==> src/rtl/decoder_scan_seq_pkg.sv <==
// -----------------------------------------------------------------------------
// decoder_scan_pkg
//   Shared types and constants for the 3-to-8 decoder scan sequencer.
//   scan_state_t : sequencer states (IDLE, BLANK, DRIVE)
//   SCAN_ROWS    : number of decoder outputs scanned
//   SCAN_SEL_W   : width of the decoder select bus
// -----------------------------------------------------------------------------
package decoder_scan_pkg;

    localparam int SCAN_ROWS  = 8;
    localparam int SCAN_SEL_W = 3;

    typedef enum logic [1:0] {
        IDLE  = 2'd0,
        BLANK = 2'd1,
        DRIVE = 2'd2
    } scan_state_t;

endpackage

==> src/rtl/decoder_scan_seq_next_row.sv <==
// -----------------------------------------------------------------------------
// scan_next_row
//   Combinational rotate-priority search: finds the first set bit of row_mask
//   strictly above cur, wrapping from the top row back to row 0. A lone set
//   bit at cur itself is found after a full turn.
//   Ports:
//     cur      in  SCAN_SEL_W : row the search starts after
//     row_mask in  SCAN_ROWS  : bit i=1 means row i is eligible
//     next     out SCAN_SEL_W : index of the row found (cur if none)
//     valid    out 1          : a row was found (row_mask != 0)
//     wrap     out 1          : the search passed the top row (next <= cur)
// -----------------------------------------------------------------------------
module scan_next_row
    import decoder_scan_pkg::*;
(
    input  logic [SCAN_SEL_W-1:0] cur,
    input  logic [SCAN_ROWS-1:0]  row_mask,
    output logic [SCAN_SEL_W-1:0] next,
    output logic                  valid,
    output logic                  wrap
);

    always_comb begin
        // NOTE: every output gets a default before the search loop so that no
        // path leaves a value unassigned, which would otherwise infer a latch.
        next  = cur;
        valid = 1'b0;
        wrap  = 1'b0;
        // Offsets 1..SCAN_ROWS; offset SCAN_ROWS lands back on cur itself.
        for (int k = 1; k <= SCAN_ROWS; k++) begin
            if (!valid && row_mask[SCAN_SEL_W'(int'(cur) + k)]) begin
                valid = 1'b1;
                next  = SCAN_SEL_W'(int'(cur) + k);
                wrap  = (int'(cur) + k) >= SCAN_ROWS;
            end
        end
    end

endmodule

==> src/rtl/decoder_scan_seq.sv <==
// -----------------------------------------------------------------------------
// decoder_scan_seq
//   Scan sequencer driving the select (A) and enable (E) of a 3-to-8 decoder.
//   Steps through the rows enabled in row_mask in ascending order, holding
//   each one active for dwell+1 cycles, with E low for BLANK_CYCLES cycles on
//   every row change so the decoder never glitches between rows.
//
//   Build option: DECODER_SCAN_BLANK_EN
//     defined   : blanking gap present (IDLE -> BLANK -> DRIVE -> BLANK ...)
//     undefined : no BLANK state; rows change back-to-back with E held high,
//                 stop is honoured only at the end of a row, and BLANK_CYCLES
//                 has no effect.
//
//   Parameters:
//     DWELL_W      : width of the dwell input
//     BLANK_CYCLES : E-low cycles before each row is driven (>= 1)
//   Ports:
//     clk        in  1       : clock, rising edge
//     rst_n      in  1       : asynchronous active-low reset
//     start      in  1       : begin scanning (looked at only in IDLE)
//     stop       in  1       : end scanning (BLANK: at once, DRIVE: end of row)
//     dwell      in  DWELL_W : drive cycles per row minus 1, taken on DRIVE entry
//     row_mask   in  8       : rows to scan, read live at each row selection
//     A          out 3       : decoder select, registered
//     E          out 1       : decoder enable, registered
//     busy       out 1       : high whenever not IDLE
//     frame_done out 1       : one-cycle pulse when a pass over the rows ends
// -----------------------------------------------------------------------------
module decoder_scan_seq
    import decoder_scan_pkg::*;
#(
    parameter int DWELL_W      = 8,
    parameter int BLANK_CYCLES = 2
) (
    input  logic                  clk,
    input  logic                  rst_n,
    input  logic                  start,
    input  logic                  stop,
    input  logic [DWELL_W-1:0]    dwell,
    input  logic [SCAN_ROWS-1:0]  row_mask,
    output logic [SCAN_SEL_W-1:0] A,
    output logic                  E,
    output logic                  busy,
    output logic                  frame_done
);

    scan_state_t           state, state_nxt;
    logic [SCAN_SEL_W-1:0] a_nxt;
    logic                  e_nxt;
    logic                  fd_nxt;
    logic [DWELL_W-1:0]    dwell_cnt, dwell_nxt;
    logic                  stop_pend, stop_nxt;

`ifdef DECODER_SCAN_BLANK_EN
    localparam int                  BLANK_W    = (BLANK_CYCLES > 1) ? $clog2(BLANK_CYCLES) : 1;
    localparam logic [BLANK_W-1:0]  BLANK_LAST = BLANK_W'(BLANK_CYCLES - 1);
    logic [BLANK_W-1:0]             blank_cnt, blank_nxt;
`else
    logic unused_blank_cycles;
    assign unused_blank_cycles = |BLANK_CYCLES;
`endif

    // From IDLE the search starts after the top row, which yields the lowest
    // enabled row; otherwise it starts after the row currently selected.
    logic [SCAN_SEL_W-1:0] srch_cur;
    logic [SCAN_SEL_W-1:0] srch_next;
    logic                  srch_valid;
    logic                  srch_wrap;

    assign srch_cur = (state == IDLE) ? SCAN_SEL_W'(SCAN_ROWS - 1) : A;

    scan_next_row u_next_row (
        .cur      (srch_cur),
        .row_mask (row_mask),
        .next     (srch_next),
        .valid    (srch_valid),
        .wrap     (srch_wrap)
    );

    assign busy = (state != IDLE);

    // Next-state and next-output logic.
    always_comb begin
        state_nxt = state;
        a_nxt     = A;
        e_nxt     = E;
        fd_nxt    = 1'b0;
        dwell_nxt = dwell_cnt;
        stop_nxt  = stop_pend;
`ifdef DECODER_SCAN_BLANK_EN
        blank_nxt = blank_cnt;
`endif

        case (state)
            IDLE: begin
                e_nxt    = 1'b0;
                stop_nxt = 1'b0;
                if (start && !stop && srch_valid) begin
                    a_nxt = srch_next;
`ifdef DECODER_SCAN_BLANK_EN
                    state_nxt = BLANK;
                    blank_nxt = '0;
`else
                    state_nxt = DRIVE;
                    e_nxt     = 1'b1;
                    dwell_nxt = dwell;
`endif
                end
            end

`ifdef DECODER_SCAN_BLANK_EN
            BLANK: begin
                e_nxt = 1'b0;
                if (stop) begin
                    state_nxt = IDLE;
                    blank_nxt = '0;
                end else if (blank_cnt == BLANK_LAST) begin
                    state_nxt = DRIVE;
                    e_nxt     = 1'b1;
                    dwell_nxt = dwell;
                    blank_nxt = '0;
                end else begin
                    blank_nxt = blank_cnt + 1'b1;
                end
            end
`endif

            DRIVE: begin
                // A stop anywhere in the row is remembered; the row completes.
                stop_nxt = stop_pend | stop;
                if (dwell_cnt != '0) begin
                    dwell_nxt = dwell_cnt - 1'b1;
                end else if (!srch_valid) begin
                    // Mask emptied: end quietly, no frame_done.
                    state_nxt = IDLE;
                    e_nxt     = 1'b0;
                    stop_nxt  = 1'b0;
                end else begin
                    fd_nxt = srch_wrap;
                    if (stop_pend || stop) begin
                        state_nxt = IDLE;
                        e_nxt     = 1'b0;
                        stop_nxt  = 1'b0;
                    end else begin
                        a_nxt = srch_next;
`ifdef DECODER_SCAN_BLANK_EN
                        state_nxt = BLANK;
                        e_nxt     = 1'b0;
`else
                        dwell_nxt = dwell;
`endif
                    end
                end
            end

            default: begin
                state_nxt = IDLE;
                e_nxt     = 1'b0;
                stop_nxt  = 1'b0;
            end
        endcase
    end

    // State and output registers.
    always_ff @(posedge clk or negedge rst_n) begin
        if (!rst_n) begin
            state      <= IDLE;
            A          <= '0;
            E          <= 1'b0;
            frame_done <= 1'b0;
            dwell_cnt  <= '0;
            stop_pend  <= 1'b0;
`ifdef DECODER_SCAN_BLANK_EN
            blank_cnt  <= '0;
`endif
        end else begin
            // NOTE: non-blocking assignments here so every register samples the
            // pre-edge values computed above, independent of statement order.
            state      <= state_nxt;
            A          <= a_nxt;
            E          <= e_nxt;
            frame_done <= fd_nxt;
            dwell_cnt  <= dwell_nxt;
            stop_pend  <= stop_nxt;
`ifdef DECODER_SCAN_BLANK_EN
            blank_cnt  <= blank_nxt;
`endif
        end
    end

endmodule
==> config.mk <==
export PLATFORM = asap7
export DESIGN_NAME = decoder_scan_seq
export DESIGN_NICKNAME = d
export VERILOG_FILES = /design/src/rtl/decoder_scan_seq_pkg.sv /design/src/rtl/decoder_scan_seq_next_row.sv /design/src/rtl/decoder_scan_seq.sv
export SDC_FILE = /design/constraint.sdc
export NUM_CORES = 1
export LEC_CHECK = 0
export BUFFER_PORTS_ARGS = -buffer_cell BUFx4_ASAP7_75t_R
export CORE_MARGIN = 1
export CORE_UTILIZATION = 41
export CORNER = BC
export DETAILED_ROUTE_END_ITERATION = 8
export PLACE_DENSITY = 0.72
export SLEW_MARGIN = 5
export SYNTH_ARGS = -nofsm -noshare
export SYNTH_HDL_FRONTEND = slang
export SYNTH_HIERARCHICAL = 1
export SYNTH_MINIMUM_KEEP_SIZE = 0
export SYNTH_SLANG_ARGS = --single-unit
export TNS_END_PERCENT = 5
==> constraint.sdc <==
# times in ps, capacitances in fF
create_clock -name clk -period 800 [get_ports clk]
set_input_delay 40 -clock clk [delete_from_list [all_inputs] [get_ports clk]]
set_output_delay 40 -clock clk [all_outputs]
set_load 2 [all_outputs]
==> results of run 1 <==
[area by class of cell]
cell class,instances,area [µm²]
tap,60,1.75
clock buffer,4,0.452
fill,370,35.1
tie,15,0.656
timing repair buffer,25,2.55
inverter,29,1.28
sequential,15,5.69
multi-input combinational,177,20.4
[worst min path at each step]
stage	end	slack (ps)	depth (start not counted)
after global routing	dwell_cnt[2]	5	1
after CTS	dwell_cnt[3]	6	1
after floorplan	A[0]	23	0
final	dwell_cnt[3]	5	1
after detailed placement	dwell_cnt[4]	45	1
after global placement	dwell_cnt[4]	45	1
[cells in the final DEF, fill, tap and decap left out, drive strengths merged, types with 3 or more instances in the layout]
| cell | synthesis | routed |
|---|---|---|
| AND2 | 18 | 18 |
| AND3 | 13 | 13 |
| AND4 | 6 | 6 |
| AND5 | 5 | 5 |
| AO21 | 19 | 19 |
| AO31 | 3 | 3 |
| AO32 | 7 | 7 |
| AOI21 | 3 | 3 |
| AOI211 | 7 | 7 |
| AOI22 | 8 | 8 |
| BUF | 15 | 29 |
| DFFASRHQN | 15 | 15 |
| INV | 29 | 29 |
| NAND2 | 18 | 18 |
| NAND3 | 5 | 5 |
| NOR2 | 5 | 5 |
| OA21 | 5 | 5 |
| OA211 | 11 | 11 |
| OAI21 | 9 | 9 |
| OR2 | 4 | 4 |
| OR3 | 14 | 14 |
| OR4 | 4 | 4 |
| TIEHI | 1 | 15 |
| XNOR2 | 5 | 5 |
[kinds of logic after synthesis]
family          Yosys count  synth area share, %
compound gates           79                 34.2
xor+xnor                  5                 2.75
buf+inv                  44                 10.5
flops                    15                 19.5
other cells               1                0.150
simple gates             93                 32.8
[sequential cells by signal, indices dropped and copies added (netlist names)]
name,cells
A,3
E,1
dwell_cnt,8
frame_done,1
state,1
stop_pend,1
[stage by stage]
step           power (mW)  hold slack, ps  std cells
6_report           0.0601            5.29        325
5_1_grt            0.0622            4.95        325
4_1_cts            0.0607            5.78        325
3_5_place_dp       0.0375            45.3        321
3_3_place_gp       0.0375            45.2        321
2_1_floorplan      0.0316            23.1        251
[metal layers]
layer  vias to the layer above  part of all wire (%)  GRT usage [%]  routed length, µm
M7                           -                     0              0                  0
M6                           0                     0              0                  0
M5                           0                   2.1           1.31                 12
M4                          14                   8.4           1.59                 48
M3                         113                    47           12.3                268
M2                        1228                    43           16.7                244
M1                         905                     -              -                  -
[power by group]
group / leakage [nW] / internal, mW / switching, mW
Sequential: 1.53 / 0.0167 / 0.000131
Clock: 0.359 / 0.0135 / 0.00961
Combinational: 17.2 / 0.0105 / 0.00971
==> summary by stage, run 1 <==
Outcome
The run finished with clean final reports.

STA
For the pin with the worst max-slew slack, the measured transition is 140 ps. The final setup skew is 4.07 ps. For this run, the top clock speed supported by timing is 1.84 GHz. Setup repair after global routing left no endpoint under its margin. The part of the cycle the worst path needs is about two thirds.

The post-route minimum period is ~540 ps. The final hold violation count came to 0. The relative slew slack is 56.2%. Setup violations remaining at the end of the flow were counted as 0. The final max-slew violation count is 0. The final-layout setup total negative slack is 0 ps. In the post-route analysis, the smallest setup slack over all paths is 256 ps.

Power and ir drop
The worst IR drop on VDD is 696 µV. The static leakage is 19.1 nW. For this design the ratio of total power to cell area is 1840 nW/µm².

Cells and area
0 antenna diodes ended up in the layout. The proportion of layout cells with a drive suffix above 1 is between 30% and 40%. Cells fill 48.3% of the core in the end. After routing the design area is roughly 33 µm².

Relative to the synthesized area, the layout overhead comes to 12.2%. The net count of the finished layout is between 200 and 300.

Clock tree
The number of CTS-inserted buffers is 3. The post-cts repair resize count is 0. The clock passes through at most 2 buffers. At the later pin of the worst-skew pair, clock insertion delay measures 34 ps.

Post-CTS timing repair inserted 0 buffers for setup. The number of levels the H-tree was split into is 1. The tree is rooted in a BUFx2. After clock tree synthesis, the clock-pin slew on the worst setup and hold paths is 23 ps. The CTS tree is done. The total number of clock tree sinks is 15. For this design, the CTS-stage hold fixing added 0 buffers.

Setup path
The reg-to-reg startpoint is state[1]. By startpoint and endpoint, the worst setup path is classified as flip-flop to flip-flop. The capturing element type of the critical path is a flip-flop. The maximum single-stage delay on the critical path is 75 ps. For this design, the slowest cell found on the critical path is NAND2x1. The buffer and inverter count on the worst path is 4. The number of cells on the critical path is 13.

By instance count, the cell type seen most on the critical path is INVx1. The start point of the critical path is state[1]. Of all nets on the critical path, the largest fanout is 21. At the worst endpoint, the required time is just over 800 ps. The startpoint kind of the worst setup timing path is a flip-flop. Counting cells, the worst reg-to-reg path comes to 13. The capture point of the worst path is dwell_cnt[0]. Broken down by cell family, the worst path's largest delay share belongs to simple AND/OR/NAND/NOR gates. The signal on the critical path passes through INVx1, NAND2x1, INVx1, OA211x2, OR3x2, AND5x2, AND3x2, INVx1, OR3x1, INVx1, OR4x2, NAND3x2, AO211x2. In this run the register-to-register setup slack is 256 ps. In this run the critical register-to-register path is captured at dwell_cnt[0]. For the worst setup path, the data arrival time is between 500 and 600 ps.

Floorplan
The standard cell core area is 67.8 µm². The die area is 109 µm². The initialized floorplan defines 30 standard-cell rows. The die outline width is 10.4 µm. 26 I/O pins were placed. The die is between 10 and 15 µm tall. The starting utilization of the core area is 43.0%.

Placement
Detailed placement ended at an HPWL of 448 µm. The congestion estimate from routability-driven global placement came to 0.586. Once placement finished, the instance area stood at 32.3 µm². The placement-stage worst setup slack is between 200 and 300 ps.

Buffers placed on the I/O ports in this run total 25.

Job
The number of violations of the max-capacitance limit is 0.

Synthesis
The commonest cells after synthesis are 28 x INVx1, 18 x NAND2x1, 17 x AND2x2. Yosys instantiated no cell more often than INVx1. The cell area that synthesis handed to floorplanning was 29.2 µm². The biggest area contributor in the post-synthesis netlist is DFFASRHQNx1. Among all flip-flop cells after synthesis, the most frequent one is DFFASRHQNx1. The proportion of synthesized flip-flops having asynchronous set or reset is 100%.

In this run the biggest area consumer among cell types represents between 10% and 20% of the synthesized area. A synthesized cell averages about 0.12 µm². Counting flops and latches in the post-synthesis netlist gives 15.

The synthesized netlist contains 44 unique library cells. The part of the Yosys area used for sequential elements is 19.5%. The instance count of the mapped netlist is 237. Yosys attributes the largest share of cell area to DFFASRHQNx1 19%, NAND2x1 5.4%, AND2x2 5.1%. During synthesis, Yosys emitted a total of 33 warnings.

Detailed routing
The first detailed-routing pass ran for 3 iterations. For this block, the via count after detailed routing is 2,260. The via count normalized by instance count is between 6 and 7. After the first detailed-routing iteration, the DRC count stood at 30.

The final antenna-violating net count is 0. After detailed routing, the number of remaining DRC violations is 0. The routed length per placed instance is between 1.5 and 2 µm. Summed over all layers, the routed wires come to 574 µm.

GRT
The via count of the first global-routing pass is 2,033. The wire length of the first global-routing pass is 954 µm. The aggregate global-route resource usage is under 10%. The total overflow left after global routing is 0. The maximum number of pins on one net before global-route repair is 25.

Min path
The class of the most critical hold timing path is input pin to async pin.
(Power assumes the default switching activity.)
==> run 2, diff against run 1 <==
--- a/config.mk
+++ b/config.mk
@@ -10,7 +10,7 @@
 export CORE_UTILIZATION = 41
 export CORNER = BC
 export DETAILED_ROUTE_END_ITERATION = 8
-export PLACE_DENSITY = 0.72
+export PLACE_DENSITY = 0.74
 export SLEW_MARGIN = 5
 export SYNTH_ARGS = -nofsm -noshare
 export SYNTH_HDL_FRONTEND = slang
==> constraint.sdc (replaced) <==
# times in ps, capacitances in fF
create_clock -name clk -period 450 [get_ports clk]
set_input_delay 22.5 -clock clk [delete_from_list [all_inputs] [get_ports clk]]
set_output_delay 22.5 -clock clk [all_outputs]
set_load 2 [all_outputs]
==> run 2 against run 1 <==
Net effect:
- hold slack lost 5.3 ps
- setup slack lost 240 ps
- power grew 56%
- highest routed layer unchanged
- register-to-register slack lost 240 ps
- non-clock buffer count grew 5
- die area is the same
- critical path depth grew 1
- sequential share of layout area shrank 0.17 points
- largest power group is now combinational logic
==> summary by stage, run 2 (same netlist as run 1, synthesis figures left out) <==
STA
The final max-slew violation count is 0 (unchanged). The relative slew slack is 77.9% (was 56.2%). The post-route minimum period came to 431 ps (was 544 ps). The pin slew with the least headroom to its limit was 70.8 ps (was 140 ps). The part of the cycle the worst path needs is 95.7% (was 67.9%). The final worst hold slack is 0.00173 ps (was 5.29 ps). Unrepaired setup endpoints after global routing: no (unchanged). The maximum clock frequency is 2.32 GHz (was 1.84 GHz). The total of endpoints with negative setup slack in the final report is 0 (unchanged). The final setup skew is 2.83 ps (was 4.07 ps). The final hold violation count is 0 (unchanged). The final-layout setup total negative slack is 0 ps (unchanged).

Outcome
Result of the run: completed (unchanged).

Detailed routing
The violation count after the first detailed-route iteration is 54 (was 30). The via count normalized by instance count came to 6.96 (was 6.95). The final antenna-violating net count is 0 (unchanged). The routed length on M4 is 47 µm (was 48 µm).

The top routing layer in use was M5 (unchanged). The total via count in the routed design is 2,297 (was 2,260). The wire length after detailed routing was 564 µm (was 574 µm).

The DRC violations left is 0 (unchanged). The wire length on M3 was 260 µm (was 268 µm). The detailed-router iteration count before antenna repair came to 4 (was 3). The M2 wire length is 242 µm (was 244 µm).

The routed length per placed instance is 1.71 µm (was 1.77 µm).

Power and ir drop
The switching power summed over all nets was 0.0337 mW (was 0.0195 mW). The switching part of the total came to 35.8% (was 32.4%). The worst IR drop on VDD is 835 µV (was 696 µV). The power per unit of standard cell area was 2840 nW/µm² (was 1840 nW/µm²). The static leakage is 19.7 nW (was 19.1 nW). The total power is 0.0940 mW (was 0.0601 mW). The register share of total power came to 31.8% (was 28.0%). The total internal power was 0.0603 mW (was 0.0406 mW). The fraction of power consumed by the clock network is 29.7% (was 38.4%). The proportion of power drawn by combinational gates is 38.5% (was 33.7%).

GRT
The aggregate global-route resource usage is 6.51% (was 6.57%). The sum of overflow across all layers after global routing is 0 (unchanged). The via count of the first global-routing pass is 2,053 (was 2,033).

The wire length of the first global-routing pass was 950 µm (was 954 µm). The maximum number of pins on one net before global-route repair is 19 (was 25).

Cells and area
The proportion of layout cells with a drive suffix above 1 came to 37.4% (was 35.8%). Most used cells in the layout excluding fill and tap cells: 28 x INVx1, 25 x BUFx4, 17 x NAND2x1, 17 x AND2x2, 16 x AO21x1 (was 28 x INVx1, 25 x BUFx4, 18 x NAND2x1). The flip-flop count of the largest register after layout came to 8 (unchanged).

The most flop-heavy register is dwell_cnt (unchanged). The net count of the finished layout came to 291 (was 286). The final core utilization is 48.8% (was 48.3%). The layout-stage area growth over the synthesis result is 13.3% (was 12.2%). The most common library cell in the layout ignoring fill and taps is INVx1 (unchanged). The number of filler cells placed in the layout is 361 (was 370).

Top flop regs: dwell_cnt x8, A x3 (unchanged). The total inserted antenna cells is 0 (unchanged).

Floorplan
The die area is 109 µm² (unchanged). The number of primary I/O pins is 26 (unchanged). The height of the die is 10.4 µm (unchanged). The standard cell core area is 67.8 µm² (unchanged). The die outline width is 10.4 µm (unchanged). The placement row count was 30 (unchanged). The starting utilization of the core area is 43.0% (unchanged).

Setup path
The capturing element type of the critical path is a flip-flop (unchanged). The buffer and inverter count on the worst path is 4 (unchanged). The type of the worst setup path was flip-flop to flip-flop (unchanged).

The startpoint kind of the worst setup timing path was a flip-flop (unchanged). Critical path, cell by cell: INVx1, NAND2x1, BUFx3, NAND2x1, OA211x2, OR3x1, AND5x2, AND3x2, INVx1, OR3x1, INVx1, OR4x2, NAND3x2, AO211x2 (was INVx1, NAND2x1, INVx1, OA211x2, OR3x2, AND5x2, AND3x2, INVx1, OR3x1, INVx1, OR4x2, NAND3x2, AO211x2). The maximum single-stage delay on the critical path is 51 ps (was 75 ps). The worst endpoint required time is 470 ps (was 822 ps).

The data arrival time of the critical path was 451 ps (was 565 ps). The category of cells accounting for the largest share of critical-path delay is simple AND/OR/NAND/NOR gates (unchanged). The cell with the largest stage delay on the worst path was OR4x2 (was NAND2x1). The maximum net fanout on the critical path came to 18 (was 21). The cell repeated most along the worst path is INVx1 (unchanged).

Clock tree
The count of buffers added by post-CTS timing repair for setup is 0 (unchanged). The maximum buffer depth of the clock tree is 2 (unchanged). The clock insertion delay at the later pin of the skew report is 33 ps (was 34 ps).

The clock root buffer is BUFx2 (unchanged). The number of CTS-inserted buffers is 3 (unchanged). The CTS tree is done (unchanged).

The number of levels the H-tree was split into was 1 (unchanged). The clock-pin slew on the worst setup and hold paths is 20 ps (was 23 ps). The total number of clock tree sinks came to 15 (unchanged).

Min path
The class of the most critical hold timing path is input pin to async pin (unchanged).

Job
The number of violations of the max-capacitance limit is 0 (unchanged).

Placement
The number of buffers added on ports is 25 (unchanged). The last weighted congestion value of the routability-driven placer is 0.578 (was 0.586). The placed wire-length estimate after detailed placement came to 456 µm (was 448 µm).
## run 2: worst paths after layout
kind                               from            to  slack (ps)  depth (start not counted)
max in group asynchronous         rst_n          A[2]         435                          2
hold / removal                    rst_n  dwell_cnt[3]       0.002                          2
setup reg to reg               state[1]  dwell_cnt[0]          19                         14
min in group clk               dwell[3]  dwell_cnt[3]           6                          3
hold reg to reg            dwell_cnt[4]  dwell_cnt[4]          46                          1
setup / recovery               state[1]  dwell_cnt[0]          19                         14
## run 2: stage by stage
step | worst slack (ps) | instances | area, µm²
6_report | 19.1 | 330 | 33.1
5_1_grt | 2.43 | 330 | 33.1
4_1_cts | 18.4 | 330 | 33.0
3_5_place_dp | 21.1 | 325 | 32.6
3_3_place_gp | 26.6 | 325 | 32.6
2_1_floorplan | 77.8 | 251 | 29.8
## run 2: metal layers
metal  vias up  GRT usage, %
M7           -             0
M6           0             0
M5           0          1.11
M4          14          1.77
M3         103          11.9
M2        1266          16.9
M1         914             -
## run 2: layout make-up
type | instances | area (µm²) | share of cell area, %
well taps | 60 | 1.75 | 5.29
clock buffers | 4 | 0.292 | 0.882
multi-input cells | 177 | 20.4 | 61.8
flip-flops and latches | 15 | 5.69 | 17.2
tie cells | 15 | 0.656 | 1.98
repair buffers | 30 | 2.97 | 8.99
inverters | 29 | 1.28 | 3.88
## run 2: timing repair
action	in CTS	in global routing
setup endpoints to repair	0	1
hold endpoints to repair	15	0
hold buffers	1	0
gates resized for setup	0	1
## run 2: power by group through the flow
stage / Sequential (mW) / Clock (mW) / Combinational [mW]
finish: 0.0299 / 0.0279 / 0.0362
global route: 0.0299 / 0.0295 / 0.0378
CTS: 0.0299 / 0.0281 / 0.0362
detailed placement: 0.0308 / 0 / 0.0359
global placement: 0.0308 / 0 / 0.0358
floorplan: 0.0308 / 0 / 0.0254
